<file path="src/rtl/multi_byte_add_sequencer_pkg.sv">
// multi_byte_add_sequencer_pkg: shared FSM state type and sizing constants for the byte-serial adder
package multi_byte_add_sequencer_pkg;
  localparam int BYTE_W = 8;
  localparam int DEFAULT_NUM_BYTES = 4;
  typedef enum logic [1:0] {IDLE, ADD, DONE} state_t;
  function automatic int idx_width(input int n);
    return (n > 1) ? $clog2(n) : 1;
  endfunction
endpackage

</file>
<file path="src/rtl/multi_byte_add_sequencer_adder.sv">
// eight_bit_adder: one byte slice with carry in and carry out
module eight_bit_adder
  import multi_byte_add_sequencer_pkg::*;
(
  input  logic [BYTE_W-1:0] a,
  input  logic [BYTE_W-1:0] b,
  input  logic              ci,
  output logic [BYTE_W-1:0] s,
  output logic              co
);
  assign {co, s} = {1'b0, a} + {1'b0, b} + {{BYTE_W{1'b0}}, ci};
endmodule

</file>
<file path="src/rtl/multi_byte_add_sequencer.sv">
// multi_byte_add_sequencer: adds two NUM_BYTES-wide operands one byte per cycle through a single slice adder
module multi_byte_add_sequencer
  import multi_byte_add_sequencer_pkg::*;
#(
  parameter int NUM_BYTES = DEFAULT_NUM_BYTES
) (
  input  logic                      clk,
  input  logic                      rst,
  input  logic                      in_valid,
  output logic                      in_ready,
  input  logic [BYTE_W*NUM_BYTES-1:0] op_a,
  input  logic [BYTE_W*NUM_BYTES-1:0] op_b,
  input  logic                      cin,
  output logic                      out_valid,
  input  logic                      out_ready,
  output logic [BYTE_W*NUM_BYTES-1:0] result,
  output logic                      cout
);
  localparam int IDX_W = idx_width(NUM_BYTES);
  localparam logic [IDX_W-1:0] LAST = IDX_W'(NUM_BYTES - 1);
  state_t state_q, state_d;
  logic [IDX_W-1:0] idx_q, idx_d;
  logic carry_q, carry_d, cout_q, cout_d;
  logic [NUM_BYTES-1:0][BYTE_W-1:0] a_q, a_d, b_q, b_d, result_q, result_d;
  logic [BYTE_W-1:0] slice_sum;
  logic slice_co;
  eight_bit_adder u_slice (
    .a (a_q[idx_q]),
    .b (b_q[idx_q]),
    .ci(carry_q),
    .s (slice_sum),
    .co(slice_co)
  );
  always_comb begin
    state_d  = state_q;
    idx_d    = idx_q;
    carry_d  = carry_q;
    a_d      = a_q;
    b_d      = b_q;
    result_d = result_q;
    cout_d   = cout_q;
    if (state_q == IDLE && in_valid) begin
      a_d     = op_a;
      b_d     = op_b;
      carry_d = cin;
      idx_d   = '0;
      state_d = ADD;
    end else if (state_q == ADD) begin
      result_d[idx_q] = slice_sum;
      carry_d         = slice_co;
      idx_d           = idx_q + 1'b1;
      cout_d          = (idx_q == LAST) ? slice_co : cout_q;
      state_d         = (idx_q == LAST) ? DONE : ADD;
    end else if (state_q == DONE && out_ready) begin
      state_d = IDLE;
    end
  end
  always_ff @(posedge clk) begin
    if (rst) begin
      state_q  <= IDLE;
      idx_q    <= '0;
      carry_q  <= 1'b0;
      a_q      <= '0;
      b_q      <= '0;
      result_q <= '0;
      cout_q   <= 1'b0;
    end else begin
      state_q  <= state_d;
      idx_q    <= idx_d;
      carry_q  <= carry_d;
      a_q      <= a_d;
      b_q      <= b_d;
      result_q <= result_d;
      cout_q   <= cout_d;
    end
  end
  assign in_ready  = (state_q == IDLE);
  assign out_valid = (state_q == DONE);
  assign result    = result_q;
  assign cout      = cout_q;
endmodule

</file>
<file path="config.mk">
export PLATFORM = ihp-sg13g2
export DESIGN_NAME = multi_byte_add_sequencer
export DESIGN_NICKNAME = d
export VERILOG_FILES = /design/src/rtl/multi_byte_add_sequencer_pkg.sv /design/src/rtl/multi_byte_add_sequencer_adder.sv /design/src/rtl/multi_byte_add_sequencer.sv
export SDC_FILE = /design/constraint.sdc
export NUM_CORES = 1
export LEC_CHECK = 0
export ABC_AREA = 1
export BUFFER_PORTS_ARGS = -buffer_cell sg13g2_buf_2
export CAP_MARGIN = 40
export CORE_MARGIN = 25
export CORE_UTILIZATION = 30
export CTS_CLUSTER_DIAMETER = 200
export DETAILED_ROUTE_END_ITERATION = 12
export PLACE_DENSITY = 0.49
export RECOVER_POWER = 25
export SYNTH_ARGS = -nofsm -noshare
export SYNTH_HDL_FRONTEND = slang
export SYNTH_HIERARCHICAL = 1
export SYNTH_SLANG_ARGS = --single-unit
</file>
<file path="constraint.sdc">
create_clock -name clk -period 3.28 [get_ports clk]
set_input_delay 0.164 -clock clk [delete_from_list [all_inputs] [get_ports clk]]
set_output_delay 0.164 -clock clk [all_outputs]
set_load 0.03 [all_outputs]
</file>
After elaboration in Yosys (flattened, before gate mapping)
Index checks and enable logic that the tools add are counted. W data, S select, Z words.

Bits of input ports: 69. Bits in registers: 102. Output and inout port bits: 35. Word-level logic and storage cells: 49.

Reductions and logical operators: 10. Eq/ne operators: 3. $lt $le $gt $ge: 2. Multiplexer cells: 13. Add/sub/neg operators: 3. Bitwise logic cells: 1.

Operator list (number): $bmux W8 S2 (2); $bwmux W32 (1); $mux W8 (3); $demux W8 S2 (1); $add A8 B8 Y9 (1); $add A9 B1 Y9 (1); $mux W2 (3); $eq A2 B2 Y1 const B (2); $reduce_bool A2 Y1 (2); $logic_and A1 B1 Y1 (3); $lt A2 B3 Y1 const B (1); $mux W1 (3); $reduce_and A3 Y1 (1); $reduce_bool A3 Y1 (1); $add A2 B1 Y2 const B (1); $eq A2 B1 Y1 const B (1); $ge A2 B1 Y1 const B (1); $logic_not A2 Y1 (1); $reduce_and A2 Y1 (1); $reduce_or A2 Y1 (1); $not A1 Y1 (1).

Longest topological paths before layout
Gate-level depths: netlist of run 1.

Word-level depth: 6. Depth in mapped cells: 22. Mapped depth without buffers: 21.

Cells and area by module
The synthesis of run 1 kept the hierarchy.

Modules (own cells, without submodules): multi_byte_add_sequencer (seq. area each 4996.9 µm², instances 1, area an instance 8927.8 µm², cells each 572); eight_bit_adder (seq. area each 0.0 µm², instances 1, area an instance 569.7 µm², cells each 60).

Worst setup path before layout of run 1
No wires, ideal clock.

Path type: register to register. Start: reg idx_q[0]. End: reg result_q, in the netlist result[23]. Required time: 3162 ps. Path buffers: 1. Library setup time: 118 ps. Period minus slack after synthesis: 1683 ps. Arrival time: 1566 ps. Cell stages (with the launch flop): 23. Slack: 1597 ps. Cells stage by stage: dfrbpq_1 > inv_1 > nor2_2 > buf_2 > a22oi_1 > nand2_1 > nor2_2 > o21ai_1 > nand2_1 > nand2_2 > nand2_2 > nand2_2 > nand2_2 > nand2b_2 > nand3_1 > nand2_2 > nand2_2 > nand2_2 > nand2_1 > inv_1 > nand3_1 > nand2_1 > nor2b_1.

Word-level cells in the longest chain between the ends: 5. Elaborated cells on any way between the ends: 12. Those cells by class: 2 x add/sub; 2 x order compare; 7 x mux; 1 x reduce/logical.

RTL lines: from (decl) (RTL line multi_byte_add_sequencer.sv:22) `logic [IDX_W-1:0] idx_q, idx_d;`; from (signal assigned) (RTL line multi_byte_add_sequencer.sv:69) `idx_q <= idx_d;`; $bmux W8 S2, on equally long branches (RTL line multi_byte_add_sequencer.sv:28, multi_byte_add_sequencer.sv:29); $mux W8, on equally long branches (RTL line multi_byte_add_sequencer.sv:28, multi_byte_add_sequencer.sv:29); $add A8 B8 Y9 * (RTL line multi_byte_add_sequencer_adder.sv:11) `assign {co, s} = {1'b0, a} + {1'b0, b} + {{BYTE_W{1'b0}}, ci};`; $add A9 B1 Y9 * (RTL line multi_byte_add_sequencer_adder.sv:11); via slice_sum[7] (RTL line multi_byte_add_sequencer.sv:25) `logic [BYTE_W-1:0] slice_sum;`; $bwmux W32 * (RTL line multi_byte_add_sequencer.sv:49) `result_d[idx_q] = slice_sum;`; to (signal assigned) (RTL line multi_byte_add_sequencer.sv:73) `result_q <= result_d;`; to (decl) (RTL line multi_byte_add_sequencer.sv:24) `logic [NUM_BYTES-1:0][BYTE_W-1:0] a_q, a_d, b_q, b_d, result_q, result_d;`.

Mark *: on every way through the listed nets, which the timed path passes. The rest lies on a longest branch. The select of a mux whose other input is x is not followed. A chain may end at the register's enable or synchronous reset.

Final worst setup path of run 1
Start: reg idx_q[0]. End: reg result_q, in the netlist result[15].

The elaborated chain is that of the path after synthesis.

==> qor.yml, run 1 <==
post-route-min-period_ps: 2071
max_cap_violations: 0
yosys_warns: 4
critical_path.slowest_cell: "dfrbpq_1"
startpoint_types: "flip-flop"
taps: 0
combined_area_of_all_synthesized_cells_um2: 9498
outcome: "finished, violations left"
grt_use_total_pct: 5.844
setup_violations: 0
detail-route-antenna-nets: 0
cts-root-buf: "buf_8"
vias: 4463
placedCellCount: 845
cts_post_setup_buffers_inserted: 0
pwr_cell_area_nw_per_um2: 266.0
worst_slew_pin_slew_ps: 582.2
vias_per_cell: 5.118
fanout_violations: 1
path_delay_family: "simple AND/OR/NAND/NOR gates"
worstPathArrival_ps: 2260
synth.yosys.seq_area_share_pct: 52.61
die_width_um: 227.9
period_share_pct: 63.15
wire_length_of_the_first_global_routing_pass_um: 33600
setup.worst_path.start: "idx_q[0]$_SDFFE_PP0P_"
critical-path-max-stage-delay_ps: 240
finish.cell_count_without_fillers: 872
cts_tree: "done"
cts.repair.resized: 0
grt_overflow_total: 0
die_area_um2: 51950
worstPathRequired_ps: 3470
netlist_top_cells_area: "dfrbpq_1 (53%), nand2_1 (16%), a21oi_1 (7.5%), nor2_1 (3.1%), nor2b_1 (2.9%)"
r2r_start: "idx_q[0]$_SDFFE_PP0P_"
initial_antenna_violation_count: 0
worst_path_most_repeated_cell: "nand2_2"
port_buffers: 103
tritoncts.num_buffers: 17
rsz_0062_raised_after_global_routing: "no"
number_of_synthesized_register_bits: 102
synthDominantCellAreaShare_pct: 52.61
holdCritPathClass: "input pin to flip-flop"
hold_path_startpoint: "op_a[21]"
ir_drop_v: 0.01380
violations: "fanout limit"
cts_num_sinks: 102
post_drt_wl_per_cell_um: 25.21
crit_path_cell_trace: "inv_1, nor2_2, buf_1, a22oi_1, nand2_1, nor2_2, o21ai_1, nand2_1, nand2_2, nand2_2, nand2_2, nand2_2, nand2b_2, nand3_1, nand2_2, nand2_2, nand2_2, nand2_1, inv_1, nand3_1, nand2_1, nor2b_1"
dieHeight_um: 227.9
syn-instance-count: 632
ys_dominant_reg_cell: "dfrbpq_1"
post-dp-hpwl_um: 17850
report.final.hold_viol_count: 0
clock_path_buffers: 2
initialDrtViolationCount: 133
criticalPathCategory: "flip-flop to flip-flop"
total_power_mw: 3.146
htree_levels: 4
yosys.cell_count.top_type: "nand2_1"
synth_cell_types: 29
area_growth_pct: 24.53
fmax_ghz: 0.4828
top_level_ports: 104
dr.pass1.iters: 4
synth_area_leader_cell: "dfrbpq_1"
worst_slew_margin_rel_pct: 76.78
remaining_drc_errors: 0
rows: 46
crit_buf_inv: 3
number_of_buffers_inserted_for_hold_repair_after_clock_tree_synthesis: 0
critical_path.endpoint_type: "flip-flop"
postSynthAreaPerCell_um2: 15.03
floorplan.core_area_um2: 30800
clkSlewWorstSetupHoldPaths_ps: 30
starting_density_of_the_core_pct: 30.84
antenna_cells: 0
largest_net_degree_at_the_start_of_global_routing: 17
layout.nets: 933
clk_latency_ps: 300
finalSetupTns_ps: 0
first_global_vias: 4888
critical_path.max_fanout: 7
worst_hold_slack_ps: 38.97
fillers: 2029
clock_skew_ps: 6.702
detail_route.wirelength_um: 21980
static_power_due_to_leakage_nw: 1225
final_layout_size_suffix_gt1_share_pct: 13.65
report.final.slew_viol_count: 0
routabilityCongestion: 0.5320
synth_top_cells_by_count: "nand2_1 (210), dfrbpq_1 (102), a21oi_1 (79)"
==> power by group <==
group	total (mW)	switching [mW]	internal, mW
registers	1.78	0.0229	1.76
logic	0.251	0.162	0.0889
clock network	1.12	0.376	0.739
==> cells by family (layout without fill, tap and decap cells) <==
logic type / after synthesis / in the layout / synth area share [%]
AOI/OAI and AO/OA: 104 / 104 / 10.40
DFF: 102 / 102 / 52.61
other: 1 / 102 / 0.07642
xor gates and xnor gates: 7 / 7 / 1.070
buffers and inverters: 63 / 202 / 5.922
and+or+nand+nor: 355 / 355 / 29.92
==> layout make-up <==
class	count	area (um2)	area share, %
Clock buffer	17	749.3	6.335
Clock inverter	10	54.43	0.4602
Timing Repair Buffer	151	1223	10.34
Inverter	24	139.7	1.181
Multi-Input combinational cell	466	3925	33.18
Sequential cell	102	4997	42.25
Tie cell	102	740.3	6.259
==> placed cells by master, fill, tap and decap left out, types with 2 or more instances in the layout <==
cell type	Yosys	routed
nand2_1	210	210
dfrbpq_1	102	102
tiehi	1	102
buf_1	9	81
a21oi_1	79	79
buf_2	16	70
nor2_1	40	40
inv_1	21	31
nor2b_1	30	30
nand3_1	27	27
a22oi_1	23	23
nand2_2	16	16
buf_16	0	16
nand2b_1	14	14
nor2_2	7	7
xor2_1	4	4
nand2b_2	3	3
or2_2	3	3
xnor2_1	3	3
nor3_1	1	2
inv_2	2	2
==> per-layer routing <==
metal | vias to the layer above | wire [um] | track usage, %
Metal1 | 2483 | - | -
Metal2 | 1944 | 11100 | 13.44
Metal3 | 36 | 10680 | 10.24
Metal4 | 0 | 193 | 0
Metal5 | - | 0 | 0
==> worst paths after layout <==
check                                                to  slack, ps  cells past startpoint
worst max-delay path            result[15]$_SDFFE_PP0P_       1210                     22
worst min-delay path               a_q[21]$_SDFFE_PP0P_         40                      3
worst max register to register  result[15]$_SDFFE_PP0P_       1210                     22
worst min register to register   result[4]$_SDFFE_PP0P_        300                      2
==> worst min-delay path, stage by stage <==
cell and delay (ps):
buf_2 60, nand2_1 30, a21oi_1 50
==> sequential cells by signal, indices dropped and copies added (netlist names) <==
signal,cells
result,32
a_q,32
carry_q,1
cout,1
state_q,2
idx_q,2
b_q,32
==> per-stage QoR <==
| step | setup slack (ps) | util [%] | area, um2 |
|---|---|---|---|
| after CTS | 1221 | 38.62 | 11900 |
| final | 1209 | 38.41 | 11830 |
| after detailed placement | 1219 | 36.01 | 11090 |
| after floorplan | 1597 | - | 10230 |
| after global routing | 1016 | 38.41 | 11830 |
| after global placement | 1239 | 36.01 | 11090 |
(Power assumes the default switching activity.)
==> run 2: changes to the inputs <==
PLACE_DENSITY = 0.51   (was 0.49)
clock period = 1.8 ns   (was 3.28 ns; I/O delays follow)
==> qor.yml, run 2 (synthesis gave the netlist of run 1 again) <==
final_layout_size_suffix_gt1_share_pct: 15.99  # was 13.65%
timing.reg2reg.setup_slack_ps: 60  # was 1210 ps
grt_overflow_total: 0  # unchanged
top_level_ports: 104  # unchanged
rows: 46  # unchanged
reg2reg_depth: 22  # unchanged
starting_density_of_the_core_pct: 30.84  # unchanged
floorplan.core_area_um2: 30800  # unchanged
worst_path_most_repeated_cell: "nand2_2"  # unchanged
grt_use_total_pct: 5.988  # was 5.844%
internal_power_contribution_mw: 4.809  # was 2.584 mW
wire_length_of_the_first_global_routing_pass_um: 34440  # was 33600 um
cts_num_sinks: 102  # unchanged
fanout_violations: 1  # unchanged
port_buffers: 103  # unchanged
static_power_due_to_leakage_nw: 1166  # was 1225 nW
crit_path_cell_trace: "inv_2, nor2_2, buf_8, a22oi_1, nand2_2, nor2_2, o21ai_1, nand2_1, nand2_2, nand2_2, nand2_2, nand2_2, nand2b_2, nand3_1, nand2_2, nand2_2, nand2_2, nand2_2, inv_4, nand3_1, nand2_1, nor2b_1"  # was inv_1, nor2_2, buf_1, a22oi_1, nand2_1, nor2_2, o21ai_1, nand2_1, nand2_2, nand2_2, nand2_2, nand2_2, nand2b_2, nand3_1, nand2_2, nand2_2, nand2_2, nand2_1, inv_1, nand3_1, nand2_1, nor2b_1
clock_power_share_pct: 34.9  # was 35.5%
tritoncts.num_buffers: 17  # unchanged
clock_skew_ps: 3.967  # was 6.702 ps
largest_net_degree_at_the_start_of_global_routing: 17  # unchanged
pwr_cell_area_nw_per_um2: 442.6  # was 266.0 nW/um2
dieHeight_um: 227.9  # unchanged
post-dp-hpwl_um: 17680  # was 17850 um
r2r_start: "idx_q[0]$_SDFFE_PP0P_"  # unchanged
post-route-min-period_ps: 1736  # was 2071 ps
fmax_ghz: 0.5761  # was 0.4828 GHz
setup.worst_path.start: "idx_q[0]$_SDFFE_PP0P_"  # unchanged
report.final.slew_viol_count: 0  # unchanged
clock_path_buffers: 2  # unchanged
critical_path.slowest_cell: "dfrbpq_2"  # was dfrbpq_1
violations: "fanout limit"  # unchanged
max_cap_violations: 0  # unchanged
post-route-util_pct: 43.05  # was 38.41%
combPwrFrac_pct: 9.8  # was 8.0%
detail-route-antenna-nets: 0  # unchanged
htree_levels: 4  # unchanged
fillers: 1937  # was 2029
rsz_0062_raised_after_global_routing: "yes"  # was no
startpoint_types: "flip-flop"  # unchanged
initialDrtViolationCount: 187  # was 133
antenna_cells: 0  # unchanged
outcome: "finished, violations left"  # unchanged
ir_drop_v: 0.01001  # was 0.01380 V
clkSlewWorstSetupHoldPaths_ps: 30  # about the same
swShare_pct: 18.03  # was 17.81%
taps: 0  # unchanged
die_width_um: 227.9  # unchanged
cts_tree: "done"  # unchanged
finish.cell_count_without_fillers: 963  # was 872
initial_antenna_violation_count: 0  # unchanged
routabilityCongestion: 0.5321  # was 0.5320
criticalPathCategory: "flip-flop to flip-flop"  # unchanged
netSwitchingPower_mw: 1.058  # was 0.5604 mW
layout.nets: 1024  # was 933
report.final.hold_viol_count: 0  # unchanged
detail_route.wirelength_um: 22780  # was 21980 um
remaining_drc_errors: 0  # unchanged
worstPathArrival_ps: 1930  # was 2260 ps
first_global_vias: 5083  # was 4888
layout.cells.most_common: "nand2_1"  # unchanged
critical_path.max_fanout: 5  # was 7
worst_slew_pin_slew_ps: 348.1  # was 582.2 ps
area_growth_pct: 39.58  # was 24.53%
total_power_mw: 5.868  # was 3.146 mW
critical-path-max-stage-delay_ps: 220  # was 240 ps
worst_slew_margin_rel_pct: 86.12  # was 76.78%
worstPathRequired_ps: 1990  # was 3470 ps
setup_violations: 0  # unchanged
dr.pass1.iters: 4  # unchanged
multi_input_comb_area_um2: 3977  # was 3925 um2
critical_path.endpoint_type: "flip-flop"  # unchanged
crit_path_end: "result[23]$_SDFFE_PP0P_"  # was result[15]$_SDFFE_PP0P_
pwr-share-seq_pct: 55.3  # was 56.5%
post_drt_wl_per_cell_um: 23.65  # was 25.21 um
die_area_um2: 51950  # unchanged
worst_r2r_endpoint: "result[23]$_SDFFE_PP0P_"  # was result[15]$_SDFFE_PP0P_
clk_latency_ps: 300  # about the same
cts-root-buf: "buf_8"  # unchanged
path_delay_family: "simple AND/OR/NAND/NOR gates"  # unchanged
crit_cells: 22  # unchanged
holdCritPathClass: "input pin to flip-flop"  # unchanged
period_share_pct: 96.43  # was 63.15%
seqCellArea_um2: 5000  # was 4997 um2
final_cell_mix: "nand2_1 (207), tiehi (102), dfrbpq_1 (100)"  # was nand2_1 (210), dfrbpq_1 (102), tiehi (102)
vias_per_cell: 4.902  # was 5.118
placedCellCount: 860  # was 845
crit_buf_inv: 3  # unchanged
vias: 4721  # was 4463
## run 2: cell types whose count changed in the layout (fill, tap and decap cells not counted), sizes merged
| cell | delta |
|---|---|
| dlygate4sd3 | +64 |
| buf | +27 |
## run 2: power by group through the flow
| stage | Combinational (mW) | Sequential (mW) | Clock [mW] |
|---|---|---|---|
| after floorplan | 0.292 | 3.27 | 0 |
| after detailed placement | 0.481 | 3.27 | 0 |
| after global routing | 0.645 | 3.25 | 2.17 |
| after CTS | 0.568 | 3.24 | 2.10 |
| final | 0.575 | 3.24 | 2.05 |
| after global placement | 0.481 | 3.27 | 0 |
## run 2: timing repair
action / 4_1_cts / 5_1_grt
hold buffers: 64 / 0
endpoints found under the setup margin: 4 / 18
gates resized for setup: 3 / 23
pin swaps: 1 / 9
hold endpoints to repair: 63 / 0
setup buffers: 1 / 11
## run 2: metal layers
metal   vias up  track usage [%]  routed length (um)
Metal3       27            10.32               10910
Metal5        -                0                   0
Metal2     2038            13.98               11580
Metal1     2656                -                   -
Metal4        0                0                 281
## run 2: layout make-up
class                      instances  share of cell area (%)
timing repair buffer             242                   19.47
tie                              102                   5.584
multi-input combinational        466                   30.00
sequential                       102                   37.72
clock buffer                      17                   5.652
clock inverter                    10                  0.4106
inverter                          24                   1.163
## run 2: how the worst min path moves through the flow
stage | slack [ps] | depth (start not counted) | start | endpoint
final | 20 | 3 | op_b[10] | b_q[10]$_SDFFE_PP0P_
after global routing | 4 | 3 | op_b[10] | b_q[10]$_SDFFE_PP0P_
after CTS | 1 | 3 | op_b[10] | b_q[10]$_SDFFE_PP0P_
after detailed placement | 270 | 3 | op_b[9] | b_q[9]$_SDFFE_PP0P_
after global placement | 270 | 3 | op_b[19] | b_q[19]$_SDFFE_PP0P_
after floorplan | 200 | 2 | op_b[0] | b_q[0]$_SDFFE_PP0P_
## run 2: metrics by stage
step	setup slack [ps]	instance area [um2]	hold WS, ps	TNS [ps]
CTS	3.315	13130	1.015	0
finish	64.26	13260	16.19	0
floorplan	116.5	10230	197.2	0
global route	-87.38	13260	4.095	-499.5
detailed placement	-5.262	11270	272.4	-11.66
global placement	14.17	11270	269.4	0
## run 2: worst min-delay path, delay by kind of cell
family	cells	cell delay (ps)
and+or+nand+nor	1	60
AOI/OAI and AO/OA	1	60
buffers and inverters	1	60
==> run 3: changes to the inputs <==
GPL_TIMING_DRIVEN = 0   (was not set)
==> qor.yml, run 3 (synthesis gave the netlist of run 1 again) <==
setup_violations: 15  # was 0
pwr-share-seq_pct: 54.4  # was 55.3%
antenna_cells: 0  # unchanged
cts_num_sinks: 102  # unchanged
detail_route.wirelength_um: 24600  # was 22780 um
wire_length_on_metal2_um: 12680  # was 11580 um
critical_path.max_fanout: 5  # unchanged
initialDrtViolationCount: 208  # was 187
layout.nets: 1085  # was 1024
final_cell_mix: "nand2_1 (192), buf_1 (112), tiehi (102)"  # was nand2_1 (207), tiehi (102), dfrbpq_1 (100)
tritoncts.num_buffers: 17  # unchanged
cts_tree: "done"  # unchanged
seqCellArea_um2: 5000  # unchanged
dieHeight_um: 227.9  # unchanged
outcome: "finished, violations left"  # unchanged
clock_power_share_pct: 34.2  # was 34.9%
ir_drop_v: 0.07136  # was 0.01001 V
detail-route-antenna-nets: 0  # unchanged
violations: "fanout limit, setup timing"  # was fanout limit
clkSlewWorstSetupHoldPaths_ps: 30  # about the same
taps: 0  # unchanged
wl_metal4_um: 364  # was 281 um
cts-root-buf: "buf_8"  # unchanged
grt_overflow_total: 0  # unchanged
rows: 46  # unchanged
worst_slew_margin_rel_pct: 88.95  # was 86.12%
post-route-util_pct: 45.59  # was 43.05%
vias_per_cell: 4.853  # was 4.902
worstPathArrival_ps: 2100  # was 1930 ps
fillers: 1916  # was 1937
report.final.hold_viol_count: 0  # unchanged
dr_wl_metal3_um: 11560  # was 10910 um
detailed_place.area_um2: 11430  # was 11270 um2
period_share_pct: 106.3  # was 96.43%
die_area_um2: 51950  # unchanged
first_global_vias: 5393  # was 5083
clock_skew_ps: 2.576  # was 3.967 ps
layout.cells.most_common: "nand2_1"  # unchanged
initial_antenna_violation_count: 0  # unchanged
worst_slew_pin_slew_ps: 277.1  # was 348.1 ps
port_buffers: 102  # was 103
post-dp-hpwl_um: 18370  # was 17680 um
critical_path.endpoint_type: "flip-flop"  # unchanged
report.final.slew_viol_count: 0  # unchanged
fmax_ghz: 0.5228  # was 0.5761 GHz
combPwrFrac_pct: 11.3  # was 9.8%
netSwitchingPower_mw: 1.077  # was 1.058 mW
post_drt_wl_per_cell_um: 24.02  # was 23.65 um
internal_power_contribution_mw: 4.868  # was 4.809 mW
holdCritPathClass: "input pin to flip-flop"  # unchanged
remaining_drc_errors: 0  # unchanged
pwr_cell_area_nw_per_um2: 423.6  # was 442.6 nW/um2
startpoint_types: "flip-flop"  # unchanged
top_level_ports: 104  # unchanged
final.setup.worst_slack_ps: -112.7  # was 64.26 ps
die_width_um: 227.9  # unchanged
static_power_due_to_leakage_nw: 1129  # was 1166 nW
routabilityCongestion: 0.5296  # was 0.5321
final_area_um2: 14040  # was 13260 um2
fanout_violations: 1  # unchanged
max_cap_violations: 0  # unchanged
dr.pass1.iters: 4  # unchanged
wire_length_of_the_first_global_routing_pass_um: 37150  # was 34440 um
clock_path_buffers: 2  # unchanged
vias: 4969  # was 4721
place_ws_ps: -564.7  # was -5.262 ps
htree_levels: 4  # unchanged
floorplan.core_area_um2: 30800  # unchanged
clk_latency_ps: 300  # about the same
largest_net_degree_at_the_start_of_global_routing: 17  # unchanged
starting_density_of_the_core_pct: 30.84  # unchanged
multi_input_comb_area_um2: 4053  # was 3977 um2
worstPathRequired_ps: 1990  # about the same
criticalPathCategory: "flip-flop to flip-flop"  # unchanged
final_layout_size_suffix_gt1_share_pct: 21.58  # was 15.99%
post-route-min-period_ps: 1913  # was 1736 ps
rsz_0062_raised_after_global_routing: "yes"  # unchanged
swShare_pct: 18.12  # was 18.03%
grt_use_total_pct: 6.498  # was 5.988%
total_power_mw: 5.947  # was 5.868 mW
area_growth_pct: 47.81  # was 39.58%
[run 3: cell types whose count changed in the layout (fill, tap and decap cells not counted), moves of 4 or more]
cell,before,now
nor2_1,39,32
nor2_2,8,15
buf_8,6,11
buf_4,3,15
nand2_2,19,34
buf_1,92,112
nand2_1,207,192
inv_1,25,21
buf_2,78,101
[run 3: metrics by stage]
stage / instances / TNS, ps / hold WS [ps]
2_1_floorplan: 733 / 0 / 197.2
3_3_place_gp: 835 / -6522 / 267.5
3_5_place_dp: 872 / -10450 / 269.5
4_1_cts: 1026 / -128.9 / 6.556
5_1_grt: 1024 / -4659 / 20.47
6_report: 1024 / -788.5 / 26.86
[run 3: power by group through the flow]
stage | Combinational [mW] | Clock (mW) | Sequential, mW
finish | 0.674 | 2.04 | 3.24
global route | 0.746 | 2.18 | 3.24
CTS | 0.658 | 2.09 | 3.24
detailed placement | 0.508 | 0 | 3.26
global placement | 0.485 | 0 | 3.26
floorplan | 0.292 | 0 | 3.27
[run 3: final timing paths]
| check | depth (start not counted) | slack (ps) | from | to |
|---|---|---|---|---|
| worst min register to register | 2 | 300 | result[31]$_SDFFE_PP0P_ | result[31]$_SDFFE_PP0P_ |
| worst max register to register | 22 | -110 | idx_q[0]$_SDFFE_PP0P_ | result[15]$_SDFFE_PP0P_ |
| worst min-delay path | 3 | 30 | rst | b_q[0]$_SDFFE_PP0P_ |
| worst max-delay path | 22 | -110 | idx_q[0]$_SDFFE_PP0P_ | result[15]$_SDFFE_PP0P_ |
[run 3: critical path, cell delays in order (launching register included)]
cell and delay [ps]:
dfrbpq_2 230, inv_2 50, nor2_2 100, buf_8 110
buf_16 70, a22oi_1 100, nand2_2 80, xor2_1 120
nand2_1 80, nand2_2 50, nand2_2 50, nand2_2 40
nand2_2 70, nand2b_2 40, nand3_1 130, nand2_2 70
nand2_2 50, nand2_2 30, nand2_2 60, inv_4 50
nand3_1 100, nand2_1 70, nor2b_1 40
[run 3: per-layer routing]
metal   GRT usage (%)  share of wire, %
Metal5              0                 0
Metal4        0.07627               1.5
Metal3          11.14                47
Metal2          15.17                52
[run 3: repair_timing]
item / 4_1_cts / 5_1_grt
resized for setup: 41 / 46
setup buffers: 63 / 8
hold endpoints to repair: 64 / 0
pin swaps: 16 / 26
setup endpoints to repair: 31 / 33
hold buffers: 64 / 0
[run 3: layout make-up]
class | instances | area share [%]
clock buffers | 17 | 5.337
flip-flops and latches | 102 | 35.62
tie cells | 102 | 5.273
plain buffers | 39 | 3.166
clock inverters | 10 | 0.3877
inverters | 24 | 1.202
multi-input cells | 466 | 28.87
repair buffers | 264 | 20.15
